File: config.mk
export PLATFORM = ihp-sg13g2
export DESIGN_NAME = fetch_queue_bp_flat
export DESIGN_NICKNAME = d
export VERILOG_FILES = /design/src/rtl/fetch_queue_bp_if.sv /design/src/rtl/fetch_queue_bp.sv /design/src/flat_wrapper.sv
export SDC_FILE = /design/constraint.sdc
export NUM_CORES = 1
export LEC_CHECK = 0
export ABC_AREA = 0
export BUFFER_PORTS_ARGS = -buffer_cell sg13g2_buf_4
export CAP_MARGIN = 20
export CORE_UTILIZATION = 66
export DETAILED_ROUTE_END_ITERATION = 8
export GPL_TIMING_DRIVEN = 0
export HOLD_SLACK_MARGIN = 0.02
export PLACE_DENSITY = 0.93
export SLEW_MARGIN = 20
export SYNTH_ARGS = -nofsm -noshare
export SYNTH_HDL_FRONTEND = slang
export SYNTH_SLANG_ARGS = --single-unit
File: constraint.sdc
create_clock -name clk_in -period 6.2 [get_ports clk_in]
set_input_delay 0.31 -clock clk_in [delete_from_list [all_inputs] [get_ports clk_in]]
set_output_delay 0.31 -clock clk_in [all_outputs]
set_load 0.01 [all_outputs]
File: src/rtl/fetch_queue_bp_if.sv
// Bus bundle for the fetch queue: memctrl fetch side, decoder drain side and
// the ROB predictor-training strobe.
interface fetch_queue_bp_if;
  // Handshakes: a fetch is accepted when inst_ready is high and the queue can
  // push (otherwise it is dropped and refetched from the unchanged if_addr);
  // a head entry transfers when out_valid && out_ready are both high on a
  // clock edge; bp_update is a single-cycle strobe sampled on the clock edge.
  logic        if_enable;
  logic [31:0] if_addr;
  logic        inst_ready;
  logic        is_c;
  logic [31:0] inst_val;

  logic        out_valid;
  logic        out_ready;
  logic [31:0] out_inst;
  logic [31:0] out_pc;
  logic        out_is_c;
  logic        out_pred_taken;
  logic [31:0] out_next_pc;

  logic        bp_update;
  logic [31:0] bp_pc;
  logic        bp_taken;

  modport master (
    output if_enable, if_addr,
    output out_valid, out_inst, out_pc, out_is_c, out_pred_taken, out_next_pc,
    input  inst_ready, is_c, inst_val,
    input  out_ready,
    input  bp_update, bp_pc, bp_taken
  );

  modport slave (
    input  if_enable, if_addr,
    input  out_valid, out_inst, out_pc, out_is_c, out_pred_taken, out_next_pc,
    output inst_ready, is_c, inst_val,
    output out_ready,
    output bp_update, bp_pc, bp_taken
  );
endinterface

File: src/rtl/fetch_queue_bp.sv
// Front end: fetch PC generation, static/bimodal branch prediction and an
// instruction queue the decoder drains independently.
module fetch_queue_bp #(
  parameter int          IQ_DEPTH    = 8,
  parameter int          BHT_ENTRIES = 16,
  parameter int          PRED_MODE   = 2,
  parameter logic [31:0] RESET_PC    = 32'h0
) (
  input  logic                      clk_in,
  input  logic                      rst_in,
  input  logic                      rdy_in,
  input  logic                      clear,
  input  logic                      melt,
  input  logic [31:0]               corr_jump_addr,
  fetch_queue_bp_if.master          bus,
  output logic [$clog2(IQ_DEPTH):0] dbg_count,
  output logic                      dbg_frozen
);

  localparam int PTR_W     = $clog2(IQ_DEPTH);
  localparam int CNT_W     = PTR_W + 1;
  localparam int BHT_IDX_W = $clog2(BHT_ENTRIES);

  localparam logic [6:0] OP_JAL    = 7'b1101111;
  localparam logic [6:0] OP_BRANCH = 7'b1100011;
  localparam logic [6:0] OP_JALR   = 7'b1100111;

  logic [31:0]      pc_q, pc_d;
  logic             frozen_q, frozen_d;
  logic [PTR_W-1:0] head_q, head_d;
  logic [PTR_W-1:0] tail_q, tail_d;
  logic [CNT_W-1:0] count_q, count_d;

  logic [31:0] mem_inst_q    [IQ_DEPTH];
  logic [31:0] mem_pc_q      [IQ_DEPTH];
  logic        mem_is_c_q    [IQ_DEPTH];
  logic        mem_pred_q    [IQ_DEPTH];
  logic [31:0] mem_next_pc_q [IQ_DEPTH];

  logic        full;
  logic        head_valid;
  logic        pop;
  logic        push;
  logic [6:0]  opcode;
  logic [31:0] imm_j;
  logic [31:0] imm_b;
  logic [31:0] len;
  logic        bht_pred;
  logic        pred_taken;
  logic        is_jalr;
  logic [31:0] next_pc;

  assign full       = (count_q == CNT_W'(IQ_DEPTH));
  assign head_valid = (count_q != '0);
  assign pop        = rdy_in && !clear && head_valid && bus.out_ready;
  // A full queue still accepts when the head leaves in the same cycle.
  assign push       = rdy_in && !clear && !frozen_q && bus.inst_ready && (!full || pop);

  // ---------------------------------------------------------------- predecode
  assign opcode = bus.inst_val[6:0];
  assign imm_j  = {{12{bus.inst_val[31]}}, bus.inst_val[19:12], bus.inst_val[20],
                   bus.inst_val[30:21], 1'b0};
  assign imm_b  = {{20{bus.inst_val[31]}}, bus.inst_val[7], bus.inst_val[30:25],
                   bus.inst_val[11:8], 1'b0};
  assign len    = bus.is_c ? 32'd2 : 32'd4;
  assign is_jalr = (opcode == OP_JALR);

  always_comb begin
    pred_taken = 1'b0;
    next_pc    = pc_q + len;
    case (opcode)
      OP_JAL: begin
        pred_taken = 1'b1;
        next_pc    = pc_q + imm_j;
      end
      OP_BRANCH: begin
        pred_taken = bht_pred;
        next_pc    = bht_pred ? (pc_q + imm_b) : (pc_q + len);
      end
      default: ;
    endcase
  end

  // ---------------------------------------------------------------- predictor
  generate
    if (PRED_MODE == 2) begin : g_bht
      logic [1:0]           bht_q [BHT_ENTRIES];
      logic [1:0]           bht_d [BHT_ENTRIES];
      logic [BHT_IDX_W-1:0] look_idx;
      logic [BHT_IDX_W-1:0] upd_idx;
      logic                 unused_bp_bits;

      assign look_idx       = pc_q[BHT_IDX_W:1];
      assign upd_idx        = bus.bp_pc[BHT_IDX_W:1];
      // Lookup reads the registered table, so a same-cycle update is not seen.
      assign bht_pred       = bht_q[look_idx][1];
      assign unused_bp_bits = ^{bus.bp_pc[31:BHT_IDX_W+1], bus.bp_pc[0]};

      always_comb begin
        bht_d = bht_q;
        if (rdy_in && bus.bp_update) begin
          if (bus.bp_taken && bht_q[upd_idx] != 2'b11)
            bht_d[upd_idx] = bht_q[upd_idx] + 2'b01;
          else if (!bus.bp_taken && bht_q[upd_idx] != 2'b00)
            bht_d[upd_idx] = bht_q[upd_idx] - 2'b01;
        end
      end

      always_ff @(posedge clk_in or posedge rst_in) begin
        if (rst_in) begin
          for (int i = 0; i < BHT_ENTRIES; i++) bht_q[i] <= 2'b10;
        end else begin
          bht_q <= bht_d;
        end
      end
    end else begin : g_static
      logic unused_bp;

      assign bht_pred  = (PRED_MODE == 1);
      assign unused_bp = ^{bus.bp_update, bus.bp_taken, bus.bp_pc};
    end
  endgenerate

  // ---------------------------------------------------------------- control
  always_comb begin
    pc_d     = pc_q;
    frozen_d = frozen_q;
    head_d   = head_q;
    tail_d   = tail_q;
    count_d  = count_q;
    if (rdy_in) begin
      if (clear) begin
        head_d   = '0;
        tail_d   = '0;
        count_d  = '0;
        pc_d     = corr_jump_addr;
        frozen_d = 1'b0;
      end else begin
        if (push) begin
          tail_d = tail_q + 1'b1;
          // jalr target is unknown here: park the PC until the ROB melts us.
          if (is_jalr) frozen_d = 1'b1;
          else         pc_d     = next_pc;
        end
        if (pop) head_d = head_q + 1'b1;
        count_d = count_q + CNT_W'(push) - CNT_W'(pop);
        if (melt) begin
          frozen_d = 1'b0;
          pc_d     = corr_jump_addr;
        end
      end
    end
  end

  always_ff @(posedge clk_in or posedge rst_in) begin
    if (rst_in) begin
      pc_q     <= RESET_PC;
      frozen_q <= 1'b0;
      head_q   <= '0;
      tail_q   <= '0;
      count_q  <= '0;
    end else begin
      pc_q     <= pc_d;
      frozen_q <= frozen_d;
      head_q   <= head_d;
      tail_q   <= tail_d;
      count_q  <= count_d;
    end
  end

  // Entry storage needs no reset: nothing is visible unless count_q covers it.
  always_ff @(posedge clk_in) begin
    if (push) begin
      mem_inst_q[tail_q]    <= bus.inst_val;
      mem_pc_q[tail_q]      <= pc_q;
      mem_is_c_q[tail_q]    <= bus.is_c;
      mem_pred_q[tail_q]    <= pred_taken;
      mem_next_pc_q[tail_q] <= next_pc;
    end
  end

  // ---------------------------------------------------------------- outputs
  assign bus.if_enable      = !rst_in && !frozen_q && !clear && !full;
  assign bus.if_addr        = pc_q;
  assign bus.out_valid      = head_valid;
  assign bus.out_inst       = head_valid ? mem_inst_q[head_q]    : 32'h0;
  assign bus.out_pc         = head_valid ? mem_pc_q[head_q]      : 32'h0;
  assign bus.out_is_c       = head_valid ? mem_is_c_q[head_q]    : 1'b0;
  assign bus.out_pred_taken = head_valid ? mem_pred_q[head_q]    : 1'b0;
  assign bus.out_next_pc    = head_valid ? mem_next_pc_q[head_q] : 32'h0;

  assign dbg_count  = count_q;
  assign dbg_frozen = frozen_q;

endmodule

File: src/flat_wrapper.sv
// flat-port wrapper written by rule: the top's interface ports become plain ports
module fetch_queue_bp_flat 
#(
  parameter int          IQ_DEPTH    = 8,
  parameter int          BHT_ENTRIES = 16,
  parameter int          PRED_MODE   = 2,
  parameter logic [31:0] RESET_PC    = 32'h0
)
  (clk_in, rst_in, rdy_in, clear, melt, corr_jump_addr, dbg_count, dbg_frozen, bus_if_enable, bus_if_addr, bus_out_valid, bus_out_inst, bus_out_pc, bus_out_is_c, bus_out_pred_taken, bus_out_next_pc, bus_inst_ready, bus_is_c, bus_inst_val, bus_out_ready, bus_bp_update, bus_bp_pc, bus_bp_taken);
  fetch_queue_bp_if bus_i ();
  input  logic clk_in;
  input  logic rst_in;
  input  logic rdy_in;
  input  logic clear;
  input  logic melt;
  input  logic [31:0] corr_jump_addr;
  output logic [$clog2(IQ_DEPTH):0] dbg_count;
  output logic dbg_frozen;
  output wire logic [$bits(bus_i.if_enable)-1:0] bus_if_enable;
  output wire logic [$bits(bus_i.if_addr)-1:0] bus_if_addr;
  output wire logic [$bits(bus_i.out_valid)-1:0] bus_out_valid;
  output wire logic [$bits(bus_i.out_inst)-1:0] bus_out_inst;
  output wire logic [$bits(bus_i.out_pc)-1:0] bus_out_pc;
  output wire logic [$bits(bus_i.out_is_c)-1:0] bus_out_is_c;
  output wire logic [$bits(bus_i.out_pred_taken)-1:0] bus_out_pred_taken;
  output wire logic [$bits(bus_i.out_next_pc)-1:0] bus_out_next_pc;
  input wire logic [$bits(bus_i.inst_ready)-1:0] bus_inst_ready;
  input wire logic [$bits(bus_i.is_c)-1:0] bus_is_c;
  input wire logic [$bits(bus_i.inst_val)-1:0] bus_inst_val;
  input wire logic [$bits(bus_i.out_ready)-1:0] bus_out_ready;
  input wire logic [$bits(bus_i.bp_update)-1:0] bus_bp_update;
  input wire logic [$bits(bus_i.bp_pc)-1:0] bus_bp_pc;
  input wire logic [$bits(bus_i.bp_taken)-1:0] bus_bp_taken;
  assign bus_if_enable = bus_i.if_enable;
  assign bus_if_addr = bus_i.if_addr;
  assign bus_out_valid = bus_i.out_valid;
  assign bus_out_inst = bus_i.out_inst;
  assign bus_out_pc = bus_i.out_pc;
  assign bus_out_is_c = bus_i.out_is_c;
  assign bus_out_pred_taken = bus_i.out_pred_taken;
  assign bus_out_next_pc = bus_i.out_next_pc;
  assign bus_i.inst_ready = bus_inst_ready;
  assign bus_i.is_c = bus_is_c;
  assign bus_i.inst_val = bus_inst_val;
  assign bus_i.out_ready = bus_out_ready;
  assign bus_i.bp_update = bus_bp_update;
  assign bus_i.bp_pc = bus_bp_pc;
  assign bus_i.bp_taken = bus_bp_taken;
  fetch_queue_bp #(.IQ_DEPTH(IQ_DEPTH), .BHT_ENTRIES(BHT_ENTRIES), .PRED_MODE(PRED_MODE), .RESET_PC(RESET_PC)) u_core (.clk_in(clk_in), .rst_in(rst_in), .rdy_in(rdy_in), .clear(clear), .melt(melt), .corr_jump_addr(corr_jump_addr), .bus(bus_i), .dbg_count(dbg_count), .dbg_frozen(dbg_frozen));
endmodule
# Word level (Yosys, flattened, before mapping)

Memories as Yosys holds them, arrays and structs flattened.
Index checks and enable logic that the tools add are counted.

Register bits after elaboration: 75
RAM bits: 784
Bits of input ports: 106
Output and inout port bits: 137
Logic and storage cells: 113
Memories kept: 5

Memories:

| name                 | words | bits a word | rd ports | clocked after memory_dff | wr ports | line                 | source |
|---|---|---|---|---|---|---|---|
| u_core.mem_inst_q    | 8     | 32          | 1        | 0                        | 1        | fetch_queue_bp.sv:34 | `logic [31:0] mem_inst_q [IQ_DEPTH];` |
| u_core.mem_next_pc_q | 8     | 32          | 1        | 0                        | 1        | fetch_queue_bp.sv:38 | `logic [31:0] mem_next_pc_q [IQ_DEPTH];` |
| u_core.mem_pc_q      | 8     | 32          | 1        | 0                        | 1        | fetch_queue_bp.sv:35 | `logic [31:0] mem_pc_q [IQ_DEPTH];` |
| u_core.mem_is_c_q    | 8     | 1           | 1        | 0                        | 1        | fetch_queue_bp.sv:36 | `logic mem_is_c_q [IQ_DEPTH];` |
| u_core.mem_pred_q    | 8     | 1           | 1        | 0                        | 1        | fetch_queue_bp.sv:37 | `logic mem_pred_q [IQ_DEPTH];` |

Add/subtract/negate cells: 9
$lt $le $gt $ge: 3
Equality and inequality tests: 6
Muxes and demuxes: 36
Bitwise logic cells: 2
Reductions and logical operators: 31

Operator list:

| operator            | number |
|---|---|
| $mux 32             | 10 |
| $add 32x32->32      | 3 |
| $bwmux 32           | 2 |
| $pmux 32 s2         | 1 |
| $eq 7x7->1 const B  | 3 |
| $bmux 2 s4          | 2 |
| $mux 3              | 5 |
| $logic_and 1x1->1   | 13 |
| $ge 5x5->1 const B  | 2 |
| $mux 2              | 5 |
| $not 4->5           | 2 |
| $demux 2 s4         | 1 |
| $mux 1              | 8 |
| $reduce_bool 2->1   | 4 |
| $add 3x1->3 const B | 2 |
| $reduce_and 2->1    | 3 |
| $reduce_and 3->1    | 2 |
| $reduce_bool 3->1   | 2 |
| $logic_not 1->1     | 5 |
| $lt 5x1->1 const B  | 1 |
| $add 4x1->4         | 1 |
| $eq 4x4->1 const B  | 1 |
| $mux 4              | 1 |
| $reduce_bool 4->1   | 1 |
| other kinds (7)     | 7 |

# Depth between registers and ports, before layout

Gate-level depths: netlist (run 1).

Depth in word-level cells: 10
Mapped depth: 17
Mapped depth without buffers: 10

# Worst setup path after synthesis (run 1)

No wires, ideal clock.

Path type: input port to flip-flop
Start point: input port bus_inst_val[8]
End point: register u_core.pc_q[21], in the netlist u_core.bus.if_addr[21]
Setup time: 0.125 ns
Arrival: 1.939 ns
Path slack: 4.137 ns
Stages: 15
Cells stage by stage: buf_2 -> a22oi_1 -> buf_2 -> or4_1 -> nand4_1 -> buf_4 -> a221oi_1 -> buf_8 -> nand4_1 -> and3_1 -> or4_1 -> a221oi_1 -> buf_4 -> a21o_1 -> o21ai_1

Word-level cells in the longest chain between the ends: 7

RTL lines:

| element              | line                  | source |
|---|---|---|
| from (decl)          | flat_wrapper.sv:29    | `input wire logic [$bits(bus_i.inst_val)-1:0] bus_inst_val;` |
| $add 32x32->32       | fetch_queue_bp.sv:78  | `next_pc = bht_pred ? (pc_q + imm_b) : (pc_q + len);` |
| $mux 32              | fetch_queue_bp.sv:78  |  |
| $pmux 32 s2          | fetch_queue_bp.sv:71  | `case (opcode)` |
| $mux 32              | fetch_queue_bp.sv:142 | `if (is_jalr) frozen_d = 1'b1;` |
| $mux 32              | fetch_queue_bp.sv:139 | `if (push) begin` |
| $mux 32              | fetch_queue_bp.sv:147 | `if (melt) begin` |
| $mux 32              | fetch_queue_bp.sv:132 | `if (clear) begin` |
| to (signal assigned) | fetch_queue_bp.sv:163 | `pc_q <= pc_d;` |
| to (decl)            | fetch_queue_bp.sv:28  | `logic [31:0] pc_q, pc_d;` |

Every way passes these cells. The select of a mux whose other input is x is not followed.
A chain may end at the register's enable or synchronous reset.

# Final worst setup path (run 1)

Start point: register u_core.pc_q[3], in the netlist u_core.bus.if_addr[3]
End point: register u_core.pc_q[6], in the netlist u_core.bus.if_addr[6]

Word-level cells in the longest chain between the ends: 10
Elaborated cells between the ends (all ways): 13
Classes of those cells: 3 x add/sub; 9 x mux; 1 x bitwise

RTL lines:

| element                                                | line |
|---|---|
| branches (longest 5 deep; another with $add 32x32->32) | - |
| $pmux 32 s2 *                                          | fetch_queue_bp.sv:71 |
| $mux 32 *                                              | fetch_queue_bp.sv:142 |
| $mux 32 *                                              | fetch_queue_bp.sv:139 |
| $mux 32 *                                              | fetch_queue_bp.sv:147 |
| $mux 32 *                                              | fetch_queue_bp.sv:132 |

Mark *: on every way between the ends. The select of a mux whose other input is x is not followed.

==> results of run 1 <==
## per-layer routing
layer,global-route usage,vias up,share of wire
Metal2,0.4947,19280,0.40
Metal4,0.08533,516,0.18
Metal1,-,16950,-
Metal5,0.01693,-,0.031
Metal3,0.3091,4647,0.39
## worst paths after layout
path	slack, ns	startpoint	endpoint	cells after the start
max reg2reg	1.93	u_core.bus.if_addr[3]$_DFFE_PP0P_	u_core.bus.if_addr[6]$_DFFE_PP0P_	20
min in group asynchronous	0.53	rst_in	u_core.head_q[1]$_DFFE_PP0P_	3
max in group asynchronous	4.66	rst_in	u_core.g_bht.bht_q[23]$_DFFE_PP1P_	7
min reg2reg	0.29	u_core.mem_next_pc_q[4][28]$_DFFE_PP_	u_core.mem_next_pc_q[4][28]$_DFFE_PP_	2
min	0.15	bus_inst_val[6]	u_core.mem_inst_q[7][6]$_DFFE_PP_	2
max	1.93	u_core.bus.if_addr[3]$_DFFE_PP0P_	u_core.bus.if_addr[6]$_DFFE_PP0P_	20
## power by group through the flow
| stage | clock network, mW | registers [mW] | logic, mW |
|---|---|---|---|
| 2_1_floorplan | 0 | 9.01 | 2.48 |
| 4_1_cts | 4.69 | 9.17 | 4.26 |
| 6_report | 4.76 | 9.20 | 4.40 |
| 3_3_place_gp | 0 | 9.12 | 3.78 |
| 3_5_place_dp | 0 | 9.18 | 4.08 |
| 5_1_grt | 4.87 | 9.23 | 4.56 |
## cell type report
type | instances | area, um^2 | share of cell area
flip-flops and latches | 851 | 41690 | 0.4300
multi-input cells | 2585 | 33930 | 0.3500
clock buffers | 130 | 5897 | 0.06082
tie cells | 776 | 5632 | 0.05809
repair buffers | 536 | 5204 | 0.05367
plain buffers | 481 | 4320 | 0.04456
inverters | 51 | 281.2 | 0.002901
## logic make-up (layout without fill, tap and decap cells)
kind of cell    Yosys count  after routing  share of synthesized area
buf+inv                 532           1198                    0.05735
mux                     693            693                     0.2085
simple gates           1082           1082                     0.1130
xor+xnor                 73             73                    0.01321
other cells               1            776                 0.00009046
compound gates          737            737                    0.08825
flops                   851            851                     0.5196
## registers in the layout (all words and copies together), names as in the netlist
register / flops
u_core.bus.if_addr: 32
u_core.g_bht.bht_q: 32
u_core.mem_next_pc_q: 256
u_core.dbg_frozen: 1
u_core.mem_inst_q: 256
u_core.head_q: 3
u_core.tail_q: 3
u_core.dbg_count: 4
u_core.mem_pred_q: 8
u_core.mem_is_c_q: 8
u_core.mem_pc_q: 248
## layout by cell type, fill, tap and decap left out, types with 24 or more instances in the layout
master,count
dfrbpq_1,851
tiehi,776
buf_1,627
mux2_1,485
nand2_1,425
o21ai_1,336
a21oi_1,297
nor2_1,232
buf_4,217
mux4_1,208
buf_2,157
buf_16,131
nand2b_1,123
xnor2_1,50
inv_1,49
nand3_1,49
and2_1,45
nor3_1,45
a221oi_1,35
a22oi_1,32
a21o_1,30
nor2b_1,24
and3_1,24
## per-stage QoR
stage          total power, mW  utilization  area (um^2)
2_1_floorplan            11.49            -        85850
3_3_place_gp             12.89       0.7392        88480
3_5_place_dp             13.26       0.7607        91060
4_1_cts                  18.12       0.8099        96950
5_1_grt                  18.67       0.8099        96950
6_report                 18.36       0.8099        96950
## critical path: stages (launching register included)
cell and delay (ns):
dfrbpq_1 0.27, buf_4 0.16, buf_8 0.08, buf_1 0.28
mux4_1 0.32, mux2_1 0.22, mux2_1 0.15, buf_2 0.11
o21ai_1 0.17, buf_4 0.16, buf_1 0.28, buf_8 0.17
buf_1 0.24, buf_4 0.19, buf_1 0.26, nor2_1 0.11
a221oi_1 0.10, buf_2 0.18, buf_1 0.32, o21ai_1 0.20
mux2_1 0.16
==> impl_metrics.json, run 1 <==
{
  "outcome": "complete, but fails checks",
  "dr.pass1.iters": 5,
  "maxSlewViolCount": 0,
  "drv_fanout": 1,
  "cts_buffers": 124,
  "layout-drive-gt1-share": 0.1011,
  "yosys_warnings": 1,
  "p_per_area_nw_per_um2": 189.4,
  "violations": "max-fanout violations",
  "antenna_left": 0,
  "cts_resized": 0,
  "dr_wl_metal4_um": 46550,
  "yosys_register_bits": 851,
  "yosysSeqAreaShare": 0.5196,
  "drt-wirelength-per-cell_um": 47.71,
  "die_w_um": 383.7,
  "antenna_found_initial": 0,
  "via_count": 41400,
  "ir_drop_mv": 4.958,
  "dp.cells": 5280,
  "grt_pass1_wl_um": 357400,
  "clockBufferDepth": 3,
  "port_buffers": 181,
  "grt_start_max_net_pins": 17,
  "finalNonFillerCells": 5410,
  "required_ns": 6.44,
  "synth.avg_cell_area_um2": 20.21,
  "cts_max_level": 4,
  "antenna_cells": 0,
  "start_kind": "register",
  "pwr-share-comb": 0.240,
  "sw_frac_of_total": 0.2462,
  "cp.arrival_ns": 4.51,
  "cts.sinks": 851,
  "clkLatencyLatePin_ns": 0.37,
  "nets": 5512,
  "io_pins": 243,
  "synth_top_area_share": 0.5196,
  "gr-usage-all-layers": 0.2204,
  "pwr-share-clk": 0.259,
  "dpl.hpwl_um": 182600,
  "end_kind": "register",
  "hold-worst-slack_ns": 0.1499,
  "p_sw_mw": 4.522,
  "tns_ns": 0,
  "wl_metal3_um": 100400,
  "drcViolationCount": 0,
  "dp_slack_ns": 2.158,
  "initial_core_util": 0.6702,
  "syn2layout_area_growth_pct": 20.85,
  "rsz0062_at_grt": "false",
  "cts-root-buf": "buf_16",
  "hp-class": "primary input to register",
  "synth_area_leaders": "dfrbpq_1 (52%), mux2_1 (11%), mux4_1 (9.9%), nand2_1 (3.8%), o21ai_1 (3.8%)",
  "drt-metal2-wl_um": 103100,
  "grt_overflow": 0,
  "wl_um": 258100,
  "taps": 0,
  "rows": 91,
  "holdBufCountCts": 0,
  "critPathMaxFanout": 8,
  "yosysTopAreaCell": "dfrbpq_1",
  "p_int_mw": 13.84,
  "max_freq_mhz": 234.3,
  "synth_area_um2": 80230,
  "drt_iter0_drc": 5234,
  "seq_power_share": 0.501,
  "die_h_um": 383.7,
  "finClkSkew_ns": 0.02075,
  "ys_types": 39,
  "fill_cells": 3668,
  "p_leak_nw": 2282,
  "clk_pin_slew_worst_paths_ns": 0.03,
  "place_congestion": 0.6165,
  "vias_per_cell": 7.652,
  "synth_most_common_cell": "dfrbpq_1",
  "period_needed_ns": 4.268,
  "synthFlopType": "dfrbpq_1",
  "tightestPinTransition_ns": 0.6800,
  "max_slew_margin": 0.7288,
  "finalSetupViolCount": 0,
  "yosys-top-cells-count": "dfrbpq_1 (851), mux2_1 (485), nand2_1 (425)",
  "first_global_vias": 38950,
  "setup_ws_ns": 1.932,
  "cts_tree": "done",
  "core_um2": 119700,
  "post-route-period-util": 0.6884,
  "syn_inst": 3969,
  "die_area_um2": 147200,
  "crit_type": "register to register",
  "postCtsSetupBuffers": 0,
  "hold_viol": 0,
  "cap_violations": 0
}
(Power assumes the default switching activity.)
==> inputs of run 2 (changes only) <==
- ABC_AREA: 0 -> 1
- CORE_UTILIZATION: 66 -> 61
- PLACE_DENSITY: 0.93 -> 0.87
- clock period: 6.2 -> 4.1 ns (I/O delays scaled with it)
==> impl_metrics.json, run 2 <==
{
  "outcome": "complete, but fails checks",
  "violations": "max-fanout violations",
  "crit_path_cell_trace": "buf_16, buf_1, inv_2, buf_1, buf_1, a21oi_1, o21ai_1, nand3_1, nand3_1, nand2_2, inv_2, buf_1, nor2_1, buf_8, nor2_1, buf_16, buf_1, buf_1, nand3_1, nand3_1, buf_1, buf_1, nand2_1, o21ai_1",
  "yosys_register_bits": 851,
  "whs_endpoint": "u_core.bus.if_addr[7]$_DFFE_PP0P_",
  "area.sequential_um2": 41690,
  "largestRegisters": "u_core.mem_inst_q x256, u_core.mem_next_pc_q x256, u_core.mem_pc_q x248",
  "post-route-period-util": 0.9625,
  "hold_viol": 0,
  "worstHoldPathCells": 3,
  "synth_area_leaders": "dfrbpq_1 (51%), o21ai_1 (9.3%), a21oi_1 (7.8%), nand2_1 (7.0%), inv_1 (3.6%)",
  "core_um2": 132400,
  "grt_start_max_net_pins": 17,
  "hp-class": "primary input to register",
  "yosys_warnings": 1,
  "mostFrequentLayoutCell": "dfrbpq_1",
  "r2r-end": "u_core.mem_next_pc_q[0][14]$_DFFE_PP_",
  "drcViolationCount": 0,
  "fill_cells": 5624,
  "cts_tree": "done",
  "taps": 0,
  "clk_pin_slew_worst_paths_ns": 0.03,
  "cap_violations": 0,
  "wl_um": 260100,
  "antenna_cells": 0,
  "drt_iter0_drc": 5147,
  "first_global_vias": 42230,
  "layout-drive-gt1-share": 0.07457,
  "period_needed_ns": 3.946,
  "path_delay_family": "buffers and inverters",
  "maxSlewViolCount": 0,
  "finalSetupViolCount": 0,
  "critPathMaxStageDelay_ns": 0.34,
  "p_per_area_nw_per_um2": 316.6,
  "die_area_um2": 160200,
  "cts-root-buf": "buf_16",
  "postCtsSetupBuffers": 0,
  "via_count": 45710,
  "start_kind": "register",
  "place_congestion": 0.5563,
  "gr-usage-all-layers": 0.2052,
  "critPathMaxFanout": 8,
  "ir_drop_mv": 5.517,
  "required_ns": 4.34,
  "dpl.hpwl_um": 207000,
  "dr.pass1.iters": 5,
  "end_kind": "register",
  "port_buffers": 184,
  "synth_most_common_cell": "dfrbpq_1",
  "hold_path_startpoint": "corr_jump_addr[7]",
  "cp_num_buf_inv": 13,
  "antenna_found_initial": 0,
  "cts.sinks": 851,
  "cts_buffers": 124,
  "p_leak_nw": 2821,
  "r2r_start": "u_core.bus.if_addr[1]$_DFFE_PP0P_",
  "die_h_um": 400.3,
  "final_cell_mix": "dfrbpq_1 (851), o21ai_1 (832), nand2_1 (781)",
  "crit_type": "register to register",
  "synth_area_um2": 81380,
  "critPathSlowestCell": "buf_1",
  "rr_worst_depth": 24,
  "tightestPinTransition_ns": 0.6680,
  "yosysTopAreaCell": "dfrbpq_1",
  "clockBufferDepth": 3,
  "tns_ns": 0,
  "rsz0062_at_grt": "false",
  "nets": 6955,
  "yosysSeqAreaShare": 0.5123,
  "grt_pass1_wl_um": 362100,
  "ys_types": 38,
  "multi_input_area_um2": 31560,
  "die_w_um": 400.3,
  "syn_inst": 5367,
  "antenna_left": 0,
  "max_slew_margin": 0.7336,
  "drt-wirelength-per-cell_um": 37.96,
  "utilization": 0.7448,
  "synth.avg_cell_area_um2": 15.16,
  "io_pins": 243,
  "rows": 96,
  "clkLatencyLatePin_ns": 0.36,
  "yosys-top-cells-count": "dfrbpq_1 (851), o21ai_1 (832), nand2_1 (782)",
  "reg2reg_slack_ns": 0.15,
  "synth_top_area_share": 0.5123,
  "max_freq_mhz": 253.4,
  "synthFlopType": "dfrbpq_1",
  "drv_fanout": 1,
  "finClkSkew_ns": 0.01081,
  "vias_per_cell": 6.670,
  "syn2layout_area_growth_pct": 21.15,
  "cts_max_level": 4,
  "cp.arrival_ns": 4.18,
  "grt_overflow": 0,
  "cpMostUsedCell": "buf_1",
  "initial_core_util": 0.6148
}
## run 2: worst max path at each step
stage / startpoint / to / slack [ns] / cells after the start
floorplan: u_core.bus.if_addr[1]$_DFFE_PP0P_ / u_core.mem_next_pc_q[2][31]$_DFFE_PP_ / 1.68 / 26
global placement: u_core.bus.if_addr[3]$_DFFE_PP0P_ / u_core.bus.if_addr[2]$_DFFE_PP0P_ / 0.72 / 18
detailed placement: u_core.bus.if_addr[1]$_DFFE_PP0P_ / u_core.mem_next_pc_q[1][12]$_DFFE_PP_ / 0.04 / 24
CTS: u_core.bus.if_addr[1]$_DFFE_PP0P_ / u_core.mem_next_pc_q[5][12]$_DFFE_PP_ / 0.05 / 24
global route: u_core.bus.if_addr[1]$_DFFE_PP0P_ / u_core.mem_next_pc_q[0][14]$_DFFE_PP_ / 0.0004 / 24
finish: u_core.bus.if_addr[1]$_DFFE_PP0P_ / u_core.mem_next_pc_q[0][14]$_DFFE_PP_ / 0.15 / 24
## run 2: worst reg2reg max path, delay by kind of cell (launching register included)
kind	cells	stage delay [ns]
AND/OR/NAND/NOR	8	1.02
flip-flops	1	0.21
buffers and inverters	13	2.38
AO/OA/AOI/OAI	3	0.22
## run 2: cell families after synthesis
| family | after synthesis | synth area share |
|---|---|---|
| AO/OA/AOI/OAI | 1739 | 0.2011 |
| AND/OR/NAND/NOR | 1590 | 0.1537 |
| buffers and inverters | 1031 | 0.09990 |
| flip-flops | 851 | 0.5123 |
| multiplexers | 115 | 0.02575 |
| XOR/XNOR | 40 | 0.007134 |
| other | 1 | 0.00008918 |
## run 2: per-stage QoR
stage / instances / setup slack [ns] / area, um^2 / hold WS, ns / power, mW
global placement: 6326 / 0.7165 / 89680 / 0.2747 / 22.79
finish: 6853 / 0.1539 / 98600 / 0.07707 / 31.22
CTS: 6853 / 0.04757 / 98590 / 0.02504 / 30.78
detailed placement: 6708 / 0.04272 / 92450 / 0.2790 / 23.66
floorplan: 6142 / 1.684 / 87010 / 0.2657 / 19.72
global route: 6853 / 0.0003775 / 98600 / 0.02726 / 32.09
## run 2: area by class of cell
type | count | share of cell area
repair buffers | 581 | 0.05771
flip-flops and latches | 851 | 0.4228
tie cells | 776 | 0.05712
inverters | 562 | 0.03195
clock buffers | 130 | 0.05981
multi-input cells | 3484 | 0.3201
plain buffers | 469 | 0.05051
## run 2: repair_timing
| action | in CTS | in global routing |
|---|---|---|
| gates resized for setup | 0 | 2 |
| endpoints found under the setup margin | 0 | 93 |
| hold buffers | 15 | 0 |
| endpoints found under the hold margin | 28 | 0 |
## run 2: report_power, final
group          total [mW]  internal (mW)  switching [mW]
Clock                7.13           4.60            2.53
Sequential           15.2           14.5           0.725
Combinational        8.90           3.11            5.80
## run 2: per-layer routing
metal,vias to the layer above,wire (um),global-route usage
Metal1,20460,-,-
Metal2,20960,102100,0.4499
Metal3,4041,108900,0.3120
Metal4,245,45440,0.07096
Metal5,-,3758,0.006438
==> inputs of run 3 (changes only) <==
- clock period: 4.1 -> 4.2 ns (I/O delays scaled with it)
==> impl_metrics.json, run 3 (synthesized netlist as in run 2, its figures left out) <==
{
  "outcome": "complete, but fails checks",
  "violations": "max-fanout violations",
  "antenna_found_initial": 0,
  "hp-class": "primary input to register",
  "hold_viol": 0,
  "final_area_um2": 98600,
  "critPathSlowestCell": "buf_1",
  "reg2reg_slack_ns": 0.25,
  "cpMostUsedCell": "buf_1",
  "mostFrequentLayoutCell": "dfrbpq_1",
  "post-route-period-util": 0.9402,
  "hold-worst-slack_ns": 0.08224,
  "seq_power_share": 0.487,
  "largestRegisters": "u_core.mem_inst_q x256, u_core.mem_next_pc_q x256, u_core.mem_pc_q x248",
  "layout-drive-gt1-share": 0.07442,
  "grt_overflow": 0,
  "critPathMaxFanout": 8,
  "cts-root-buf": "buf_16",
  "taps": 0,
  "max_freq_mhz": 253.2,
  "cts_buffers": 124,
  "sw_frac_of_total": 0.2898,
  "die_area_um2": 160200,
  "p_per_area_nw_per_um2": 309.1,
  "antenna_cells": 0,
  "grt_pass1_wl_um": 362100,
  "wl_um": 260100,
  "p_int_mw": 21.64,
  "via_count": 45670,
  "postCtsSetupBuffers": 0,
  "max_slew_margin": 0.7331,
  "finClkSkew_ns": 0.01083,
  "gr-usage-all-layers": 0.2052,
  "ir_drop_mv": 5.382,
  "die_w_um": 400.3,
  "first_global_vias": 42230,
  "period_needed_ns": 3.949,
  "vias_per_cell": 6.664,
  "tightestPinTransition_ns": 0.6692,
  "port_buffers": 184,
  "cts_max_level": 4,
  "core_um2": 132400,
  "required_ns": 4.44,
  "dr.pass1.iters": 5,
  "drt-wirelength-per-cell_um": 37.96,
  "nets": 6955,
  "die_h_um": 400.3,
  "io_pins": 243,
  "critPathMaxStageDelay_ns": 0.34,
  "pwr-share-clk": 0.228,
  "clockBufferDepth": 3,
  "cts_tree": "done",
  "place_congestion": 0.5563,
  "maxSlewViolCount": 0,
  "clk_pin_slew_worst_paths_ns": 0.03,
  "finalSetupViolCount": 0,
  "dpl.hpwl_um": 207000,
  "final_cell_mix": "dfrbpq_1 (851), o21ai_1 (832), nand2_1 (781)",
  "pwr-share-comb": 0.285,
  "cap_violations": 0,
  "tns_ns": 0,
  "drcViolationCount": 0,
  "syn2layout_area_growth_pct": 21.15,
  "drv_fanout": 1,
  "p_sw_mw": 8.830,
  "crit_path_cell_trace": "buf_16, buf_1, inv_2, buf_1, buf_1, a21oi_1, o21ai_1, nand3_1, nand3_1, nand2_2, inv_2, buf_1, nor2_1, buf_8, nor2_1, buf_16, buf_1, buf_1, nand3_1, nand3_1, buf_1, buf_1, nand2_1, o21ai_1",
  "clkLatencyLatePin_ns": 0.36,
  "crit_type": "register to register",
  "cts.sinks": 851,
  "fill_cells": 5625,
  "cp.arrival_ns": 4.19,
  "initial_core_util": 0.6148,
  "drt_iter0_drc": 5162,
  "rows": 96,
  "p_leak_nw": 2821,
  "antenna_left": 0,
  "end_kind": "register",
  "rsz0062_at_grt": "false",
  "grt_start_max_net_pins": 17,
  "dpl-instance-area_um2": 92450,
  "start_kind": "register"
}
[run 3: changes by cell type in the layout (fill, tap and decap cells not counted)]
cell,before,now
buf_1,757,758
buf_2,22,21
[run 3: worst paths after layout]
check                                                       start                                     to  depth (start not counted)
worst min register to register   u_core.mem_pc_q[2][19]$_DFFE_PP_       u_core.mem_pc_q[2][19]$_DFFE_PP_                          2
max in group asynchronous                                  rst_in      u_core.g_bht.bht_q[6]$_DFFE_PP0P_                          8
min in group asynchronous                                  rst_in      u_core.bus.if_addr[0]$_DFFE_PP0P_                          2
worst max register to register  u_core.bus.if_addr[1]$_DFFE_PP0P_  u_core.mem_next_pc_q[0][14]$_DFFE_PP_                         24
worst max-delay path            u_core.bus.if_addr[1]$_DFFE_PP0P_  u_core.mem_next_pc_q[0][14]$_DFFE_PP_                         24
worst min-delay path                            corr_jump_addr[7]      u_core.bus.if_addr[7]$_DFFE_PP0P_                          3
[run 3: repair_timing]
action,CTS,global route
setup endpoints to repair,0,50
hold buffers,15,0
resized for setup,0,1
hold endpoints to repair,28,0
[run 3: routing by layer]
layer | global-route usage | routed length [um] | vias up
Metal1 | - | - | 20470
Metal2 | 0.4499 | 102200 | 20930
Metal3 | 0.3120 | 108700 | 4011
Metal4 | 0.07096 | 45280 | 263
Metal5 | 0.006438 | 3949 | -
[run 3: stage by stage]
stage | worst slack, ns | utilization | instances | power, mW
2_1_floorplan | 1.784 | - | 6142 | 19.25
3_3_place_gp | 0.8165 | 0.6775 | 6326 | 22.25
3_5_place_dp | 0.1427 | 0.6984 | 6708 | 23.10
4_1_cts | 0.1476 | 0.7448 | 6853 | 30.05
5_1_grt | 0.09071 | 0.7448 | 6853 | 31.32
6_report | 0.2510 | 0.7448 | 6853 | 30.47
[run 3: worst max-delay path, delay by kind of cell, from the launching register on]
kind / cells / cell delay [ns]
flip-flops: 1 / 0.21
buffers and inverters: 13 / 2.37
AND/OR/NAND/NOR: 8 / 1.02
AO/OA/AOI/OAI: 3 / 0.22
[run 3: power by group through the flow]
stage          combinational, mW  clock, mW  sequential [mW]
6_report                    8.69       6.96             14.8
5_1_grt                     9.26       7.13             14.9
4_1_cts                     8.40       6.86             14.8
3_5_place_dp                8.26          0             14.8
3_3_place_gp                7.50          0             14.8
2_1_floorplan               4.61          0             14.6
[run 3: area by class of cell]
| cell class | count | area, um^2 | share of cell area |
|---|---|---|---|
| Buffer | 469 | 4981 | 0.05051 |
| Inverter | 562 | 3150 | 0.03195 |
| Tie cell | 776 | 5632 | 0.05712 |
| Clock buffer | 130 | 5897 | 0.05981 |
| Multi-Input combinational cell | 3484 | 31560 | 0.3201 |
| Timing Repair Buffer | 581 | 5688 | 0.05769 |
| Sequential cell | 851 | 41690 | 0.4228 |
